===== config.mk =====
export PLATFORM = ihp-sg13g2
export DESIGN_NAME = trace_history_ctrl_flat
export DESIGN_NICKNAME = d
export VERILOG_FILES = /design/src/rtl/trace_history_ctrl_if.sv /design/src/rtl/trace_history_ctrl.sv /design/src/flat_wrapper.sv
export SDC_FILE = /design/constraint.sdc
export NUM_CORES = 1
export LEC_CHECK = 0
export BUFFER_PORTS_ARGS = -buffer_cell sg13g2_buf_2
export CAP_MARGIN = 30
export CORE_UTILIZATION = 44
export CTS_CLUSTER_DIAMETER = 80
export DETAILED_ROUTE_END_ITERATION = 10
export HOLD_SLACK_MARGIN = 0.02
export SETUP_SLACK_MARGIN = 0.05
export SLEW_MARGIN = 20
export SYNTH_ARGS = -nofsm -noshare
export SYNTH_HDL_FRONTEND = slang
export SYNTH_SLANG_ARGS = --single-unit

===== constraint.sdc =====
create_clock -name clk -period 2.44 [get_ports clk]
set_input_delay 0.122 -clock clk [delete_from_list [all_inputs] [get_ports clk]]
set_output_delay 0.122 -clock clk [all_outputs]
set_load 0.005 [all_outputs]

===== src/rtl/trace_history_ctrl_if.sv =====
// Bundles the raster position, sample handshake and plot outputs of the
// trace history controller. The master drives the position and samples.
interface trace_history_ctrl_if;
    logic [10:0] hc;
    logic [10:0] vc;
    logic [4:0]  matrix_x;
    logic [8:0]  matrix_y;
    logic        sample_valid;
    logic [8:0]  sample_level;
    logic        clear;
    logic        sample_ready;
    logic [4:0]  count;
    logic        clamp_event;
    logic        commit_done;
    logic        trace_pixel;

    modport master (
        output hc, vc, matrix_x, matrix_y, sample_valid, sample_level, clear,
        input  sample_ready, count, clamp_event, commit_done, trace_pixel
    );

    modport slave (
        input  hc, vc, matrix_x, matrix_y, sample_valid, sample_level, clear,
        output sample_ready, count, clamp_event, commit_done, trace_pixel
    );
endinterface


===== src/rtl/trace_history_ctrl.sv =====
// Sample-history controller for the column temperature plot. Samples land in
// a ring; once per frame, on the commit line, the ring is copied oldest-first
// into a display bank that the pixel path reads, so the trace never tears.
module trace_history_ctrl #(
    parameter int NUM_COLS     = 20,
    parameter int NUM_ROWS     = 300,
    parameter int CUADRILLA_XI = 212,
    parameter int CUADRILLA_XF = 712,
    parameter int CUADRILLA_YI = 184,
    parameter int CUADRILLA_YF = 484,
    parameter int COMMIT_LINE  = 490
) (
    input  logic                clk,
    input  logic                rst,
    trace_history_ctrl_if.slave bus
);

    localparam logic [4:0]  LAST_COL  = 5'(NUM_COLS - 1);
    localparam logic [4:0]  NCOLS5    = 5'(NUM_COLS);
    localparam logic [5:0]  NCOLS6    = 6'(NUM_COLS);
    localparam logic [8:0]  MAX_LVL   = 9'(NUM_ROWS - 1);
    localparam logic [9:0]  MAX_LVL10 = 10'(NUM_ROWS - 1);
    localparam logic [10:0] XI        = 11'(CUADRILLA_XI);
    localparam logic [10:0] XF        = 11'(CUADRILLA_XF);
    localparam logic [10:0] YI        = 11'(CUADRILLA_YI);
    localparam logic [10:0] YF        = 11'(CUADRILLA_YF);
    localparam logic [10:0] CLINE     = 11'(COMMIT_LINE);

    typedef enum logic {IDLE, COPY} state_t;

    state_t              state_q, state_d;
    logic [8:0]          ring_q [NUM_COLS];
    logic [8:0]          ring_d [NUM_COLS];
    logic [8:0]          disp_level_q [NUM_COLS];
    logic [8:0]          disp_level_d [NUM_COLS];
    logic [NUM_COLS-1:0] disp_valid_q, disp_valid_d;
    logic [4:0]          wr_ptr_q, wr_ptr_d;
    logic [4:0]          count_q, count_d;
    logic [4:0]          idx_q, idx_d;
    logic [4:0]          oldest_s_q, oldest_s_d;
    logic [4:0]          count_s_q, count_s_d;
    logic                dirty_q, dirty_d;
    logic                clear_pend_q, clear_pend_d;
    logic                clamp_q, clamp_d;
    logic                in_grid, in_grid_q;
    logic                trace_q, trace_d;
    logic                sample_ready;
    logic                over;
    logic [5:0]          rd_sum;
    logic [4:0]          rd_idx;

    // Oldest ring slot: wr_ptr - count, borrowing back into range on underflow.
    function automatic logic [4:0] oldest_of(logic [4:0] ptr, logic [4:0] cnt);
        logic [5:0] diff;
        diff = {1'b0, ptr} - {1'b0, cnt};
        if (diff[5]) diff = diff + NCOLS6;
        return diff[4:0];
    endfunction

    assign sample_ready = (state_q == IDLE) && !bus.clear && !clear_pend_q;
    assign over         = bus.sample_level > MAX_LVL;
    assign in_grid      = (bus.hc > XI) && (bus.hc <= XF) && (bus.vc > YI) && (bus.vc <= YF);

    // Ring slot read on the current copy step.
    always_comb begin
        rd_sum = {1'b0, oldest_s_q} + {1'b0, idx_q};
        if (rd_sum >= NCOLS6) rd_sum = rd_sum - NCOLS6;
        rd_idx = rd_sum[4:0];
    end

    // Ring writes, clear handling and the IDLE/COPY commit sequencer.
    always_comb begin
        state_d      = state_q;
        ring_d       = ring_q;
        disp_level_d = disp_level_q;
        disp_valid_d = disp_valid_q;
        wr_ptr_d     = wr_ptr_q;
        count_d      = count_q;
        idx_d        = idx_q;
        oldest_s_d   = oldest_s_q;
        count_s_d    = count_s_q;
        dirty_d      = dirty_q;
        clear_pend_d = clear_pend_q;
        clamp_d      = 1'b0;
        case (state_q)
            IDLE: begin
                if (bus.clear || clear_pend_q) begin
                    wr_ptr_d     = '0;
                    count_d      = '0;
                    dirty_d      = 1'b1;
                    clear_pend_d = 1'b0;
                end else if (bus.sample_valid) begin
                    ring_d[wr_ptr_q] = over ? MAX_LVL : bus.sample_level;
                    wr_ptr_d         = (wr_ptr_q == LAST_COL) ? 5'd0 : wr_ptr_q + 5'd1;
                    if (count_q < NCOLS5) count_d = count_q + 5'd1;
                    dirty_d = 1'b1;
                    clamp_d = over;
                end
                // Snapshot the post-update ring so a same-cycle write or clear
                // is part of this commit rather than lost when dirty drops.
                if ((bus.vc == CLINE) && (bus.hc == 11'd0) && dirty_q) begin
                    state_d    = COPY;
                    idx_d      = '0;
                    oldest_s_d = oldest_of(wr_ptr_d, count_d);
                    count_s_d  = count_d;
                end
            end
            COPY: begin
                disp_level_d[idx_q] = ring_q[rd_idx];
                disp_valid_d[idx_q] = idx_q < count_s_q;
                if (bus.clear) clear_pend_d = 1'b1;
                if (idx_q == LAST_COL) begin
                    state_d = IDLE;
                    dirty_d = 1'b0;
                end else begin
                    idx_d = idx_q + 5'd1;
                end
            end
            default: state_d = IDLE;
        endcase
    end

    // Pixel lookup: grid gate aligned with matrix_x/matrix_y, level match per column.
    always_comb begin
        trace_d = 1'b0;
        if (bus.matrix_x < NCOLS5) begin
            trace_d = in_grid_q && disp_valid_q[bus.matrix_x] &&
                      (({1'b0, disp_level_q[bus.matrix_x]} + {1'b0, bus.matrix_y}) == MAX_LVL10);
        end
    end

    // Control state and pixel pipeline registers.
    always_ff @(posedge clk) begin
        if (rst) begin
            state_q      <= IDLE;
            disp_valid_q <= '0;
            wr_ptr_q     <= '0;
            count_q      <= '0;
            idx_q        <= '0;
            oldest_s_q   <= '0;
            count_s_q    <= '0;
            dirty_q      <= 1'b0;
            clear_pend_q <= 1'b0;
            clamp_q      <= 1'b0;
            in_grid_q    <= 1'b0;
            trace_q      <= 1'b0;
        end else begin
            state_q      <= state_d;
            disp_valid_q <= disp_valid_d;
            wr_ptr_q     <= wr_ptr_d;
            count_q      <= count_d;
            idx_q        <= idx_d;
            oldest_s_q   <= oldest_s_d;
            count_s_q    <= count_s_d;
            dirty_q      <= dirty_d;
            clear_pend_q <= clear_pend_d;
            clamp_q      <= clamp_d;
            in_grid_q    <= in_grid;
            trace_q      <= trace_d;
        end
    end

    // Level storage; contents are qualified by count / disp_valid, so no reset.
    always_ff @(posedge clk) begin
        ring_q       <= ring_d;
        disp_level_q <= disp_level_d;
    end

    assign bus.sample_ready = sample_ready;
    assign bus.count        = count_q;
    assign bus.clamp_event  = clamp_q;
    assign bus.commit_done  = (state_q == COPY) && (idx_q == LAST_COL);
    assign bus.trace_pixel  = trace_q;

endmodule


===== src/flat_wrapper.sv =====
// flat-port wrapper written by rule: the top's interface ports become plain ports
module trace_history_ctrl_flat 
#(
    parameter int NUM_COLS     = 20,
    parameter int NUM_ROWS     = 300,
    parameter int CUADRILLA_XI = 212,
    parameter int CUADRILLA_XF = 712,
    parameter int CUADRILLA_YI = 184,
    parameter int CUADRILLA_YF = 484,
    parameter int COMMIT_LINE  = 490
)
  (clk, rst, bus_hc, bus_vc, bus_matrix_x, bus_matrix_y, bus_sample_valid, bus_sample_level, bus_clear, bus_sample_ready, bus_count, bus_clamp_event, bus_commit_done, bus_trace_pixel);
  trace_history_ctrl_if bus_i ();
  input  logic clk;
  input  logic rst;
  input wire logic [$bits(bus_i.hc)-1:0] bus_hc;
  input wire logic [$bits(bus_i.vc)-1:0] bus_vc;
  input wire logic [$bits(bus_i.matrix_x)-1:0] bus_matrix_x;
  input wire logic [$bits(bus_i.matrix_y)-1:0] bus_matrix_y;
  input wire logic [$bits(bus_i.sample_valid)-1:0] bus_sample_valid;
  input wire logic [$bits(bus_i.sample_level)-1:0] bus_sample_level;
  input wire logic [$bits(bus_i.clear)-1:0] bus_clear;
  output wire logic [$bits(bus_i.sample_ready)-1:0] bus_sample_ready;
  output wire logic [$bits(bus_i.count)-1:0] bus_count;
  output wire logic [$bits(bus_i.clamp_event)-1:0] bus_clamp_event;
  output wire logic [$bits(bus_i.commit_done)-1:0] bus_commit_done;
  output wire logic [$bits(bus_i.trace_pixel)-1:0] bus_trace_pixel;
  assign bus_i.hc = bus_hc;
  assign bus_i.vc = bus_vc;
  assign bus_i.matrix_x = bus_matrix_x;
  assign bus_i.matrix_y = bus_matrix_y;
  assign bus_i.sample_valid = bus_sample_valid;
  assign bus_i.sample_level = bus_sample_level;
  assign bus_i.clear = bus_clear;
  assign bus_sample_ready = bus_i.sample_ready;
  assign bus_count = bus_i.count;
  assign bus_clamp_event = bus_i.clamp_event;
  assign bus_commit_done = bus_i.commit_done;
  assign bus_trace_pixel = bus_i.trace_pixel;
  trace_history_ctrl #(.NUM_COLS(NUM_COLS), .NUM_ROWS(NUM_ROWS), .CUADRILLA_XI(CUADRILLA_XI), .CUADRILLA_XF(CUADRILLA_XF), .CUADRILLA_YI(CUADRILLA_YI), .CUADRILLA_YF(CUADRILLA_YF), .COMMIT_LINE(COMMIT_LINE)) u_core (.clk(clk), .rst(rst), .bus(bus_i));
endmodule

# After elaboration in Yosys (flattened, before gate mapping)
# Index checks and enable logic that the tools add are counted.
[word_totals] regBits=411 word_cells=161 inputBits=49
[classes] addsub=8 reduce_logical=24 eq_ne=10 order_cmp=18 bitwise_logic=8 n_mux=41
[op_table] operator="bitwise mux 180 bit" n=2
[op_table] operator="binary-select mux 9 bit (select 5 bit)" n=2
[op_table] operator="demux 9 bit (select 5 bit)" n=2
[op_table] operator="2-to-1 mux 9 bit" n=7
[op_table] operator="2-to-1 mux 5 bit" n=12
[op_table] operator=">= comparator 6 bit (second input constant)" n=4
[op_table] operator="inverter 5 -> 6 bit" n=4
[op_table] operator="greater-than comparator 11 x 8 -> 1 bit (second input constant)" n=2
[op_table] operator="bitwise mux 20 bit" n=1
[op_table] operator="adder 5 x 1 -> 5 bit (second input constant)" n=3
[op_table] operator="logical AND 1 bit" n=13
[op_table] operator="less-than comparator 5 x 6 -> 1 bit (second input constant)" n=2
[op_table] operator="less-than comparator 6 x 1 -> 1 bit (second input constant)" n=2
[op_table] operator="equality test 11 x 9 -> 1 bit (second input constant)" n=1
[op_table] operator="less-or-equal comparator 11 x 10 -> 1 bit (second input constant)" n=1
[op_table] operator="less-or-equal comparator 11 x 9 -> 1 bit (second input constant)" n=1
[op_table] operator="logical NOT 11 bit" n=1
[op_table] operator="adder 9 x 9 -> 10 bit" n=1
[op_table] operator="equality test 10 x 9 -> 1 bit (second input constant)" n=1
[op_table] operator="equality test 5 bit (second input constant)" n=2
[op_table] operator="less-than comparator 5 bit (second input constant)" n=2
[op_table] operator="inequality test 2 bit (second input constant)" n=5
[op_table] operator="case mux 5 bit (2 select lines)" n=1
[op_table] operator="greater-than comparator 9 bit (second input constant)" n=1
[op_table] operator="other kinds (19)" n=36

# Longest topological paths before layout
# Gate-level depths: netlist (run 1).
[depth] depth_word=8 mapped_depth=16 mapped_depth_nobuf=10

# Least setup slack after synthesis (run 1)
# Ideal clock, no wire load.
[synth_path] path_type="register -> register" start="register u_core.idx_q[0]" end="register u_core.disp_level_q[50] in the netlist's numbering" required_time_ns=2.316 n_path_buf=6 period_less_slack_ns=1.861 setup_time_ns=0.124 arrival_time_ns=1.737 path_stages_with_launch=17 setup_slack_ns=0.579 path_cell_list="dfrbpq_1 -> buf_16 -> a22oi_1 -> buf_4 -> or3_1 -> nand3b_1 -> buf_4 -> and2_2 -> nand3_1 -> a21oi_2 -> buf_8 -> nand2b_1 -> a21oi_2 -> a221oi_1 -> buf_4 -> buf_16 -> o21ai_1"
[synth_between] elab_chain_len=8 elab_cells_between_ends=15 classes_between="add/sub: 2; order compare: 3; mux: 7; bitwise: 2; reduce/logical: 1"
[synth_lines] element="start, declared" line_no="trace_history_ctrl.sv:39" rtl="logic [4:0] idx_q, idx_d;"
[synth_lines] element="start signal, assigned" line_no="trace_history_ctrl.sv:152" rtl="idx_q <= idx_d;"
[synth_lines] element="adder 5 x 5 -> 6 bit" line_no="trace_history_ctrl.sv:66" rtl="rd_sum = {1'b0, oldest_s_q} + {1'b0, idx_q};"
[synth_lines] element="subtractor 5 bit / >= comparator 6 x 5 -> 1 bit (equally long branches)" line_no="trace_history_ctrl.sv:67" rtl="if (rd_sum >= NCOLS6) rd_sum = rd_sum - NCOLS6;"
[synth_lines] element="2-to-1 mux 5 bit" line_no="trace_history_ctrl.sv:67"
[synth_lines] element="inverter 5 -> 6 bit (not written as such)" line_no="trace_history_ctrl.sv:109" rtl="disp_level_d[idx_q] = ring_q[rd_idx];"
[synth_lines] element="binary-select mux 9 bit (select 5 bit)" line_no="trace_history_ctrl.sv:109"
[synth_lines] element="2-to-1 mux 9 bit (not written as such) (2 in a row)" line_no="trace_history_ctrl.sv:109"
[synth_lines] element="bitwise mux 180 bit (*)" line_no="trace_history_ctrl.sv:109"
[synth_lines] element="end signal, assigned" line_no="trace_history_ctrl.sv:166" rtl="disp_level_q <= disp_level_d;"
[synth_lines] element="end, declared" line_no="trace_history_ctrl.sv:34" rtl="logic [8:0] disp_level_q [NUM_COLS];"
# Every way passes the cells marked *; elsewhere a longest branch is shown, timed or not. The select of a mux whose other input is x is not followed.
# A chain may end at the register's enable or synchronous reset.

# Worst setup path after layout (run 1)
[layout_path] start="register u_core.oldest_s_q[0]" end="register u_core.disp_level_q[37] in the netlist's numbering"
[layout_between] elab_chain_len=8 elab_cells_between_ends=9 classes_between="add/sub: 2; order compare: 1; mux: 5; bitwise: 1"
[layout_lines] element="start, declared" line_no="trace_history_ctrl.sv:40" rtl="logic [4:0] oldest_s_q, oldest_s_d;"
[layout_lines] element="start signal, assigned" line_no="trace_history_ctrl.sv:153" rtl="oldest_s_q <= oldest_s_d;"
[layout_lines] element="adder 5 x 5 -> 6 bit (*)" line_no="trace_history_ctrl.sv:66"
[layout_lines] element="subtractor 5 bit / >= comparator 6 x 5 -> 1 bit (equally long branches)" line_no="trace_history_ctrl.sv:67"
[layout_lines] element="2-to-1 mux 5 bit (*)" line_no="trace_history_ctrl.sv:67"
[layout_lines] element="inverter 5 -> 6 bit (not written as such) (*)" line_no="trace_history_ctrl.sv:109"
[layout_lines] element="binary-select mux 9 bit (select 5 bit) (*)" line_no="trace_history_ctrl.sv:109"
[layout_lines] element="2-to-1 mux 9 bit (not written as such) (*) (2 in a row)" line_no="trace_history_ctrl.sv:109"
[layout_lines] element="bitwise mux 180 bit (*)" line_no="trace_history_ctrl.sv:109"
# Marked as above.

==> metrics list, run 1 <==
* Layout net count: 2606
* Number of buffers on the longest clock path: 3
- Critical path, cell by cell: a22oi_1 > buf_1 > or3_1 > nand3b_1 > and2_2 > nand3_1 > a21oi_2 > buf_8 > mux2_1 > nand2_1 > mux2_1 > buf_1 > o21ai_1
* Count of antenna diodes in the layout: 0
- Hold violation count in the final report: 0
- On the worst path, the slowest cell contributes a delay of 0.23 ns.
- Clk Tree Root Cell: buf_16
* Switching Fraction: 15.37%
* Utilization of the core after routing: 51.07%
- Die Wd: 332.5 µm
* TritonCTS clock tree: done
* Fraction of the yosys area taken by sequential cells: 51.70%
* Tcrit/Tclk final: 91.58%
- Post-synthesis sequential element count: 411
- The initial utilization of the core area, before any placement, comes to 44.45%.
- Tot GR Track Use: 8.292%
* Initial drt markers: 872
- The die covers 0.1106 mm².
* Status: complete, no violations
- Highest clock rate: 447.5 MHz
- Synthesis produced 2011 cells.
* Pins over their fanout limit: 0
* Total of warnings raised by yosys: 1
* Top library cells by usage in the layout, fill and taps aside: 411 x dfrbpq_1, 411 x tiehi, 274 x nand2_1, 241 x o21ai_1, 192 x buf_1
- For the worst setup path, the data arrival time is 2.39 ns.
- Of the cells placed in the final design, the portion with a size suffix greater than 1 is 8.307%.
- Unrepaired setup endpoints after global routing: false
- The largest individual stage delay along the critical path comes from the cell mux2_1.
* Die boundary height: 332.5 µm
- The worst register-to-register path has a depth of 13.
- Tap cell instance count: 0
- Hold-critical path endpoint: u_core.bus.trace_pixel
- After detailed placement, the design holds a cell count of 2483.
* H-Tree Level Count: 3
- Maximum number of pins on one net before global-route repair: 9
- After detailed routing, the Metal4 layer carries 1395 µm of wire.
* Std-Cell Rows: 78
* Clock period minus final worst setup slack: 2.235 ns
- Reg-to-reg critical path startpoint: u_core.oldest_s_q[0]
- The analysis attributes to net switching a power of 2442 µW.
- Sum of routed wire segments on Metal2: 39320 µm
* Type of destination of the critical path: register
- Number of inserted filler cells in the final layout: 4782
* Via-per-instance ratio: 6.083
- Detailed placement finished with a half-perimeter wire length of 55110 µm.
- Mean post-synth cell area: 19.36 µm²
- Internal power comes to 13440 µW.
* Number of library cell types mapped by synthesis: 41
- Clock slew at the register clock pins of the worst setup and hold paths: 0.03 ns
- Logic pwr share: 4.2%
- The tightest min-delay check is of the primary input to register type.
- Pleak: 2.935 µW
- Along the worst path, the maximum fanout reaches 8.
- After detailed routing, the average wire length per cell comes to 27.68 µm.
- Buffers placed on the I/O ports in this run total 57.
- The first detailed-routing pass ran for 5 iterations.
- Leading register cell type out of synthesis: dfrbpq_1
- Sequential cells account for 58.3% of the total power.
* Remaining max-slew budget at the tightest pin: 78.22%
* Netlist Area Pre-Place: 0.03894 mm²
- The worst hold path begins at bus_matrix_y[8].
- Final max-slew violation count: 0
- Wires add up to 70970 µm.
- The initial antenna violation count came to 0.
* Critical register-to-register path endpoint: u_core.disp_level_q[37]
- Count of vias placed by the detailed router: 15600
- First-pass GRT wire length: 110700 µm
* Finished Layout Cells: 2564
- Dividing total power by cell area gives a power density of 355.0 mW/mm².
* Number of nets still failing antenna checks after routing: 0
- The worst-case IR drop observed on VDD is 0.02977 V.
- Clock latency on the worst-skew pair, taken at its later pin, is 0.28 ns.
- Clock sinks: 411
* Start-to-end type of the worst setup path: register to register
* Final TNS setup: 0 ns
* Reg-to-reg setup timing slack: 0.21 ns
* Total core area: 0.08760 mm²
* Required time of the critical path: 2.60 ns
- Buffers inserted during clock tree synthesis total 62.
- In the routed design, unresolved DRC markers number 0.
* Synthesis-to-layout area growth: 14.88%
- Gp weighted congestion: 0.4858
- Type of element launching the critical path: register
- In this run the count of I/O pins placed on the die edge is 58.
- The clock network burns 37.5% of the power.
- After global routing the overflow that remains totals 0.
- The via count of the first global-routing pass was 16050.
- Number of cells on the worst hold path: 4
- Final setup violation count: 0
* Slew at the pin closest to its max-slew limit: 0.5462 ns
- Across the run, the number of max-cap violations was 0.
* Setup Skew: 0.006083 ns
- Detailed routing placed a total of 30240 µm of wire on Metal3.
==> power by group through the flow <==
stage	registers, µW	clock network (µW)	logic [µW]
2_1_floorplan	9320	0	609
3_3_place_gp	9330	0	638
3_5_place_dp	9340	0	648
4_1_cts	9260	5990	654
5_1_grt	9260	6250	735
6_report	9260	5950	669
==> cells by family after synthesis <==
logic type	count (synthesis)	synth area share [%]
and+or+nand+nor	640	13.47
AOI/OAI and AO/OA	436	10.70
DFF	411	51.70
buffers and inverters	259	7.343
muxes	237	15.76
xor gates and xnor gates	27	1.006
other	1	0.01864
==> synthesized netlist by cell type, types with 18 or more instances <==
master    instances  area [µm²]
nor2_1          166        1205
a221oi_1         22       319.3
nand2b_1         19       172.4
mux4_1           92        3505
a22oi_1          18       195.3
dfrbpq_1        411       20130
nand2_1         274        1989
nor2b_1          26       235.9
nor3_1           50       453.6
mux2_1          145        2631
o21ai_1         241        2186
buf_1           121       878.2
inv_1            28       152.4
buf_2            42       381.0
nand3_1          19       172.4
xnor2_1          21       304.8
a21oi_1         142        1288
buf_4            19       275.8
buf_8            43        1014
==> worst max-delay path, delay by kind of cell (launching register included) <==
family | cells | cell delay, ns
buf+inv | 3 | 0.49
compound gates | 3 | 0.41
flops | 1 | 0.21
simple gates | 5 | 0.59
mux | 2 | 0.39
==> how the worst max path moves through the flow <==
stage / start / slack, ns / endpoint
finish: u_core.oldest_s_q[0] / 0.21 / u_core.disp_level_q[37]
global route: u_core.oldest_s_q[0] / 0.05 / u_core.disp_level_q[57]
CTS: u_core.idx_q[0] / 0.13 / u_core.disp_level_q[11]
detailed placement: u_core.oldest_s_q[0] / 0.15 / u_core.disp_level_q[11]
global placement: u_core.oldest_s_q[0] / 0.25 / u_core.disp_level_q[127]
floorplan: u_core.idx_q[0] / 0.58 / u_core.disp_level_q[50]
==> flip-flops by register name (all words and copies together) (netlist names) <==
register,cells
u_core.bus.clamp_event,1
u_core.bus.count,5
u_core.bus.trace_pixel,1
u_core.clear_pend_q,1
u_core.count_s_q,5
u_core.dirty_q,1
u_core.disp_level_q,180
u_core.disp_valid_q,20
u_core.idx_q,5
u_core.in_grid_q,1
u_core.oldest_s_q,5
u_core.ring_q,180
u_core.state_q,1
u_core.wr_ptr_q,5
==> layer usage <==
| layer | GRT usage, % | share of wire (%) |
|---|---|---|
| Metal5 | 0 | 0.030 |
| Metal4 | 0.03447 | 2.0 |
| Metal3 | 12.97 | 43 |
| Metal2 | 20.94 | 55 |
==> metrics by stage <==
| stage | total power (µW) | setup slack, ns | hold slack (ns) | cell area (µm²) |
|---|---|---|---|---|
| after floorplan | 9934 | 0.5794 | 0.2033 | 41920 |
| after global placement | 9972 | 0.2548 | 0.2702 | 41600 |
| after detailed placement | 9985 | 0.1526 | 0.2753 | 41600 |
| after CTS | 15910 | 0.1309 | 0.04974 | 44650 |
| after global routing | 16250 | 0.05463 | 0.08204 | 44740 |
| final | 15880 | 0.2055 | 0.09795 | 44740 |
==> layout make-up <==
cell class / count / area [µm²] / share of cell area [%]
tie cells: 411 / 2983 / 6.668
inverters: 31 / 174.2 / 0.3894
multi-input cells: 1340 / 15940 / 35.64
clock inverters: 4 / 27.22 / 0.06084
flip-flops and latches: 411 / 20130 / 45.01
clock buffers: 67 / 2996 / 6.696
repair buffers: 300 / 2477 / 5.536
==> repair_timing <==
item	4_1_cts	5_1_grt
hold buffers	2	0
hold endpoints to repair	5	0
gates resized for setup	0	11
setup buffers	0	8
endpoints found under the setup margin	0	121
Note: power is estimated with default switching activity, not from simulation.
==> inputs of run 2 (changes only) <==
==> constraint.sdc (replaced) <==
create_clock -name clk -period 2.65 [get_ports clk]
set_input_delay 0.1325 -clock clk [delete_from_list [all_inputs] [get_ports clk]]
set_output_delay 0.1325 -clock clk [all_outputs]
set_load 0.005 [all_outputs]
==> run 2 against run 1 <==
Compared with the run above:
- die area is the same
- design area shrank 0.47%
- final cell count shrank 1.2%
- sequential cell count is the same
- non-clock buffer count shrank 28
- critical path depth is the same
- first-iteration DRC count shrank 7.6%
- clock power shrank 8.6%
- wire length grew 1.1%
- register-to-register slack gained 0.08 ns
- count of clock-buffer cells in the layout shrank 1
- largest cell class unchanged
==> metrics list, run 2 (synthesis results as in run 1) <==
- The final count of negative-setup-slack endpoints is 0 (unchanged).
* Net switching power figure: 2241 µW (-8.2%)
- The post-place instance area is 0.04152 mm² (-0.20%).
- The reported max-cap violation count was 0 (unchanged).
- Maximum net fanout on the critical path: 8 (unchanged)
- The number of hold violations in the final report is 0 (unchanged).
- Gp weighted congestion: 0.4799 (-1.2%)
* Initial antenna violation count: 0 (unchanged)
- Leading registers by flop count: u_core.disp_level_q x180, u_core.ring_q x180, u_core.disp_valid_q x20
* Worst hold path class: primary input to register
* Remaining max-slew budget at the tightest pin: 77.92% (-0.30 points)
- Maximum number of pins on one net before global-route repair: 9 (unchanged)
- The proportion of power drawn by the clock network is 37.3% (-0.2 points).
- The placed wire-length estimate after detailed placement is 55250 µm (+0.25%).
* Die Wd: 332.5 µm (unchanged)
* Power density normalized to cell area: 327.3 mW/mm² (-7.8%)
- Post-cts gate resize count: 0 (unchanged)
* Type of element launching the critical path: register
- The data arrival time at the worst-slack endpoint was 2.52 ns (+0.13 ns).
* Count of vias placed by the detailed router: 15270 (-2.1%)
- The worst ir drop on vdd is 0.01079 V (-64%).
- Tot GR Track Use: 8.404% (+0.11 points)
- Finished Layout Cells: 2533 (-1.2%)
- Slew at the pin closest to its max-slew limit: 0.5537 ns (+0.007513 ns)
- Total overflow reported by the global router: 0 (unchanged)
* Fraction of layout cells with a size suffix above 1: 7.698% (-0.61 points)
- Pleak: 2.955 µW (+0.70%)
- The length of the first detailed-routing pass in iterations is 5 (unchanged).
* Required time of the critical path: 2.80 ns (+0.20 ns)
- Final max-slew violation count: 0 (unchanged)
- The post-route minimum period is 2.369 ns (+0.1350 ns).
* Pins over their fanout limit: 0 (unchanged)
- Area of the die: 0.1106 mm² (unchanged)
* Tcrit/Tclk final: 89.41% (-2.2 points)
* Critical-path cell with the highest stage delay: a22oi_1
- Starting density of the core: 44.45% (unchanged)
- The number of placed cells counting well taps was 2463 (-0.81%).
* Clock slew at the register clock pins of the worst setup and hold paths: 0.03 ns (about the same)
- Number of nets still failing antenna checks after routing: 0 (unchanged)
* Top library cells by usage in the layout, fill and taps aside: 411 x dfrbpq_1, 411 x tiehi, 274 x nand2_1, 241 x o21ai_1, 177 x buf_1
- Status: complete, no violations
- The number of filler cells placed in the layout was 4771 (-0.23%).
* First-pass GRT wire length: 111500 µm (+0.79%)
* H-Tree Level Count: 3 (unchanged)
* Final WL: 71760 µm (+1.1%)
* Setup Skew: 0.007461 ns (+0.001378 ns)
- Utilization of the core after routing: 50.83% (-0.24 points)
- TritonCTS clock tree: done
- Switching Fraction: 15.37% (about the same)
- Std-Cell Rows: 78 (unchanged)
- Slowest stage delay, CP: 0.26 ns (+0.03 ns)
* Average routed wire per standard cell: 28.33 µm (+2.3%)
- The number of I/O port buffers is 57 (unchanged).
* Synthesis-to-layout area growth: 14.34%
- Start-to-end type of the worst setup path: register to register
- Type of destination of the critical path: register
- The number of top-level pins came to 58 (unchanged).
- The inserted tap cell count was 0 (unchanged).
- Most common cell on crit path: o21ai_1
- Remaining routing DRC violations: 0 (unchanged)
* Total internal power: 12330 µW (-8.2%)
- The relative contribution of sequential cells to total power was 58.5% (+0.2 points).
- The CTS buffer count was 61 (-1.6%).
- The root buffer cell chosen for the clock tree is buf_16.
* Highest clock rate: 422.0 MHz (-5.7%)
* Unrepaired setup endpoints after global routing: false
* Die boundary height: 332.5 µm (unchanged)
- Initial drt markers: 806 (-7.6%)
* Via-per-instance ratio: 6.028 (-0.91%)
- Layout net count: 2577 (-1.1%)
- The via count of the first global-routing pass is 15960 (-0.59%).
- Final cell area excluding filler cells: 0.04453 mm² (-0.47%)
* Clock sinks: 411 (unchanged)
- Logic pwr share: 4.2% (about the same)
- Worst-Skew Late Latency: 0.29 ns (about the same)
- Count of antenna diodes in the layout: 0 (unchanged)
* Total core area: 0.08760 mm² (unchanged)
- Final TNS setup: 0 ns (unchanged)
- The signal on the critical path passes through a22oi_1 > o21ai_1 > buf_2 > a21oi_2 > o21ai_1 > a221oi_1 > nand2_2 > buf_1 > mux2_1 > a221oi_1 > a21o_2 > buf_1 > o21ai_1.
- The maximum clock insertion buffer count came to 3 (unchanged).
-- run 2: cell type report --
cell class / count / area [µm²] / area share (%)
timing repair buffer: 272 / 2310 / 5.187
tie: 411 / 2983 / 6.699
clock buffer: 66 / 2972 / 6.675
sequential: 411 / 20130 / 45.22
inverter: 31 / 174.2 / 0.3912
clock inverter: 2 / 10.89 / 0.02445
multi-input combinational: 1340 / 15940 / 35.80
-- run 2: worst max-delay path, delay by kind of cell, from the launching register on --
kind | cells | cell delay [ns]
AND/OR/NAND/NOR | 1 | 0.12
AO/OA/AOI/OAI | 8 | 1.18
multiplexers | 1 | 0.17
flip-flops | 1 | 0.21
buffers and inverters | 3 | 0.56
-- run 2: final timing paths --
kind	start	end	slack [ns]	depth (start not counted)
setup / recovery	u_core.idx_q[0]	u_core.disp_level_q[60]	0.28	13
hold / removal	rst	u_core.disp_valid_q[16]	0.08	2
setup reg to reg	u_core.idx_q[0]	u_core.disp_level_q[60]	0.28	13
hold reg to reg	u_core.disp_level_q[44]	u_core.disp_level_q[44]	0.28	2
-- run 2: stage by stage --
| step | total power, µW | setup WS [ns] | hold slack [ns] |
|---|---|---|---|
| floorplan | 9146 | 0.7894 | 0.2138 |
| global placement | 9183 | 0.3226 | 0.2702 |
| detailed placement | 9196 | 0.2103 | 0.2753 |
| CTS | 14610 | 0.1932 | 0.04749 |
| global route | 14910 | 0.05844 | 0.05363 |
| finish | 14580 | 0.2805 | 0.08206 |
-- run 2: routing by layer --
metal	part of all wire (%)	vias up	global-route usage (%)	wire length, µm
Metal4	2.0	2	0.09193	1432
Metal5	0.015	-	0	11
Metal2	55	7006	21.17	39810
Metal1	-	8036	-	-
Metal3	43	224	13.14	30510
-- run 2: what timing repair did --
action,in CTS,in global routing
setup buffers,0,1
hold endpoints to repair,1,0
hold buffers,1,0
endpoints found under the setup margin,0,128
-- run 2: power groups by stage --
stage	clock network, µW	logic (µW)	registers (µW)
2_1_floorplan	0	560	8590
3_3_place_gp	0	588	8590
3_5_place_dp	0	599	8600
4_1_cts	5480	602	8530
5_1_grt	5710	674	8530
6_report	5440	611	8530
==> inputs of run 3 (changes only) <==
--- a/config.mk
+++ b/config.mk
@@ -11,6 +11,7 @@
 export CTS_CLUSTER_DIAMETER = 80
 export DETAILED_ROUTE_END_ITERATION = 10
 export HOLD_SLACK_MARGIN = 0.02
+export PLACE_DENSITY = 0.59
 export SETUP_SLACK_MARGIN = 0.05
 export SLEW_MARGIN = 20
 export SYNTH_ARGS = -nofsm -noshare
==> run 3 against run 2 <==
Compared with the run above:
- sequential share of layout area hardly changed
- critical path depth down 2
- global-route usage is 0.11 points higher
- core utilization decreased by 0.056 points
- first-iteration DRC count down 2.0%
- sequential power barely moved
- via count grew 1.2%
- final cell count barely moved
- count of clock-buffer cells in the layout shrank 1
- total power about the same
- clock power is essentially flat
- setup slack got worse by 0.0032 ns
- critical path type unchanged
- largest cell class unchanged
==> metrics list, run 3 (synthesis results as in run 1) <==
- Tap cell instance count: 0 (unchanged)
- Stages on worst setup path: 11 (-2)
* Slowest stage delay, CP: 0.33 ns (+0.07 ns)
* Worst Reg-to-Reg Cells: 11 (-2)
- The final layout net count was 2578 (+0.039%).
* Type of element launching the critical path: register
* Unrepaired setup endpoints after global routing: false
- Synthesis-to-layout area growth: 14.21%
- The slew at the pin closest to its max-slew limit came to 0.5458 ns (-0.007941 ns).
* Final WL: 72730 µm (+1.4%)
* Required time of the critical path: 2.81 ns (about the same)
- Detail Route Metal3 WL: 31490 µm (+3.2%)
* Reg-to-reg setup timing slack: 0.28 ns (about the same)
- Hold wc startpoint: bus_matrix_y[8]
- The worst ir drop on vdd was 0.01024 V (-5.1%).
* CTS Buf Count: 62 (+1.6%)
- The length of routed wiring on Metal2 is 39660 µm (-0.37%).
- The DRC violation total after the first TritonRoute iteration was 790 (-2.0%).
* Start-to-end type of the worst setup path: register to register
- TritonCTS clock tree: done
- Post-DP HPWL: 56380 µm (+2.0%)
- Switching Fraction: 15.44% (+0.068 points)
- Vias in the first global route: 15870 (-0.55%)
- The final RePlAce weighted congestion was 0.4719 (-1.7%).
* Total core area: 0.08760 mm² (unchanged)
* Worst-Skew Late Latency: 0.29 ns (about the same)
- Pins over their fanout limit: 0 (unchanged)
* Maximum number of pins on one net before global-route repair: 9 (unchanged)
- Pleak: 2.946 µW (-0.32%)
* Average routed wire per standard cell: 28.69 µm (+1.3%)
* Highest clock rate: 421.5 MHz (-0.13%)
- First-pass GRT wire length: 111400 µm (about the same)
- Number of nets still failing antenna checks after routing: 0 (unchanged)
- Leaving out fill and tap cells, the most frequent cells in the layout are 411 x dfrbpq_1, 411 x tiehi, 274 x nand2_1, 241 x o21ai_1, 173 x buf_1.
- Clock period minus final worst setup slack: 2.373 ns (+0.003176 ns)
- Clock slew at the register clock pins of the worst setup and hold paths: 0.02 ns (about the same)
- First drt pass iteration count: 5 (unchanged)
* Worst hold path class: primary input to register
- The proportion of power drawn by the clock network is 37.2% (about the same).
- The largest registers in the layout are u_core.disp_level_q x180, u_core.ring_q x180, u_core.disp_valid_q x20.
* Status: complete, no violations
* Reg-to-reg critical path startpoint: u_core.oldest_s_q[0]
* Final setup violation count: 0 (unchanged)
* Logic pwr share: 4.3% (about the same)
- The data arrival time at the worst-slack endpoint was 2.53 ns (about the same).
- Most common cell on crit path: a22oi_1
- Power density normalized to cell area: 327.7 mW/mm² (about the same)
* Std-Cell Rows: 78 (unchanged)
* Total internal power: 12320 µW (about the same)
- Number of buffer cells added on primary ports: 57 (unchanged)
* Largest delay share family, worst path: compound AO/OA/AOI/OAI gates
- The die area came to 0.1106 mm² (unchanged).
- Count of vias placed by the detailed router: 15450 (+1.2%)
* Die Wd: 332.5 µm (unchanged)
- The reported max-cap violation count is 0 (unchanged).
* Critical path, cell by cell: a22oi_1 > or3_1 > nand3b_1 > and2_2 > a21o_1 > a22oi_1 > nor2b_1 > a221oi_1 > buf_8 > buf_1 > o21ai_1
- The antenna diode instance count came to 0 (unchanged).
* Final max-slew violation count: 0 (unchanged)
- The utilization after layout is 50.77% (-0.056 points).
- The initial antenna violation count is 0 (unchanged).
- Worst slack on hold paths: 0.09322 ns (+0.01116 ns)
- Critical-path cell with the highest stage delay: a22oi_1
- The number of buffer and inverter instances along the worst setup path came to 2 (-1).
- Clk Tree Root Cell: buf_16
- Critical register-to-register path endpoint: u_core.disp_level_q[68]
- Type of destination of the critical path: register
* Die boundary height: 332.5 µm (unchanged)
* Total overflow reported by the global router: 0 (unchanged)
- The number of design rule violations left after detail routing was 0 (unchanged).
- The highest net fanout along the worst path is 8 (unchanged).
* Fraction of layout cells with a size suffix above 1: 7.929% (+0.23 points)
* Hold violation count in the final report: 0 (unchanged)
- The relative contribution of sequential cells to total power was 58.5% (about the same).
* Tcrit/Tclk final: 89.53% (+0.12 points)
- The final setup skew is 0.009454 ns (+0.001993 ns).
* Launch point of the critical path: u_core.oldest_s_q[0]
- The effective utilization at floorplan is 44.45% (unchanged).
* Final TNS setup: 0 ns (unchanged)
- Remaining max-slew budget at the tightest pin: 78.23% (+0.32 points)
- Worst setup path end: u_core.disp_level_q[68]
- Detail Route Metal4 WL: 1554 µm (+8.5%)
- # IOs: 58 (unchanged)
* Via-per-instance ratio: 6.096 (+1.1%)
- H-Tree Level Count: 3 (unchanged)
- Net switching power figure: 2250 µW (+0.43%)
* Tot GR Track Use: 8.511% (+0.11 points)
* Clock sinks: 411 (unchanged)
- Number of buffers on the longest clock path: 3 (unchanged)
## run 3: cell types whose count changed in the layout (fill, tap and decap cells not counted)
cell           previous run  this run
inv_4                     0         2
dlygate4sd3_1             1         2
buf_1                   177       173
buf_8                     7         4
buf_4                     6         5
inv_1                    30        29
buf_2                    81        88
inv_2                     3         5
buf_16                   66        65
## run 3: tightest hold or removal path: cells and delay by family
kind | cells | cell delay, ns
simple gates | 1 | 0.06
compound gates | 2 | 0.09
buf+inv | 1 | 0.07
## run 3: how the worst min path moves through the flow
stage / endpoint / slack [ns] / cells after the start
3_5_place_dp: u_core.disp_level_q[81] / 0.27 / 2
6_report: u_core.bus.trace_pixel / 0.09 / 4
5_1_grt: u_core.bus.trace_pixel / 0.04 / 4
4_1_cts: u_core.bus.trace_pixel / 0.03 / 4
3_3_place_gp: u_core.disp_level_q[131] / 0.27 / 2
2_1_floorplan: u_core.in_grid_q / 0.21 / 1
## run 3: per-stage QoR
step / instance area (µm²) / cells / power (µW) / setup slack (ns)
6_report: 44480 / 2535 / 14570 / 0.2773
3_3_place_gp: 41440 / 2462 / 9194 / 0.3203
5_1_grt: 44480 / 2535 / 14920 / 0.08497
3_5_place_dp: 41440 / 2462 / 9208 / 0.2334
2_1_floorplan: 41920 / 2421 / 9146 / 0.7894
4_1_cts: 44470 / 2534 / 14630 / 0.2305
## run 3: layout make-up
class,instances,area [µm²]
Clock buffer,65,2948
Clock inverter,5,41.73
Fill cell,4820,43130
Inverter,31,174.2
Multi-Input combinational cell,1340,15940
Sequential cell,411,20130
Tie cell,411,2983
Timing Repair Buffer,272,2253
## run 3: repair_timing
action / in CTS / in global routing
endpoints found under the setup margin: 0 / 3
resized for setup: 0 / 0
hold buffers: 2 / 0
hold endpoints to repair: 1 / 0
setup buffers: 0 / 1
## run 3: metal layers
metal / part of all wire (%) / GRT usage (%) / up-vias
Metal5: 0.030 / 0 / -
Metal4: 2.1 / 0.01149 / 2
Metal3: 43 / 13.46 / 247
Metal2: 55 / 21.33 / 7166
Metal1: - / - / 8038
## run 3: power groups by stage
stage	Combinational [µW]	Sequential, µW	Clock, µW
final	620	8530	5420
after global placement	599	8600	0
after CTS	614	8530	5480
after detailed placement	610	8600	0
after floorplan	560	8590	0
after global routing	684	8530	5700
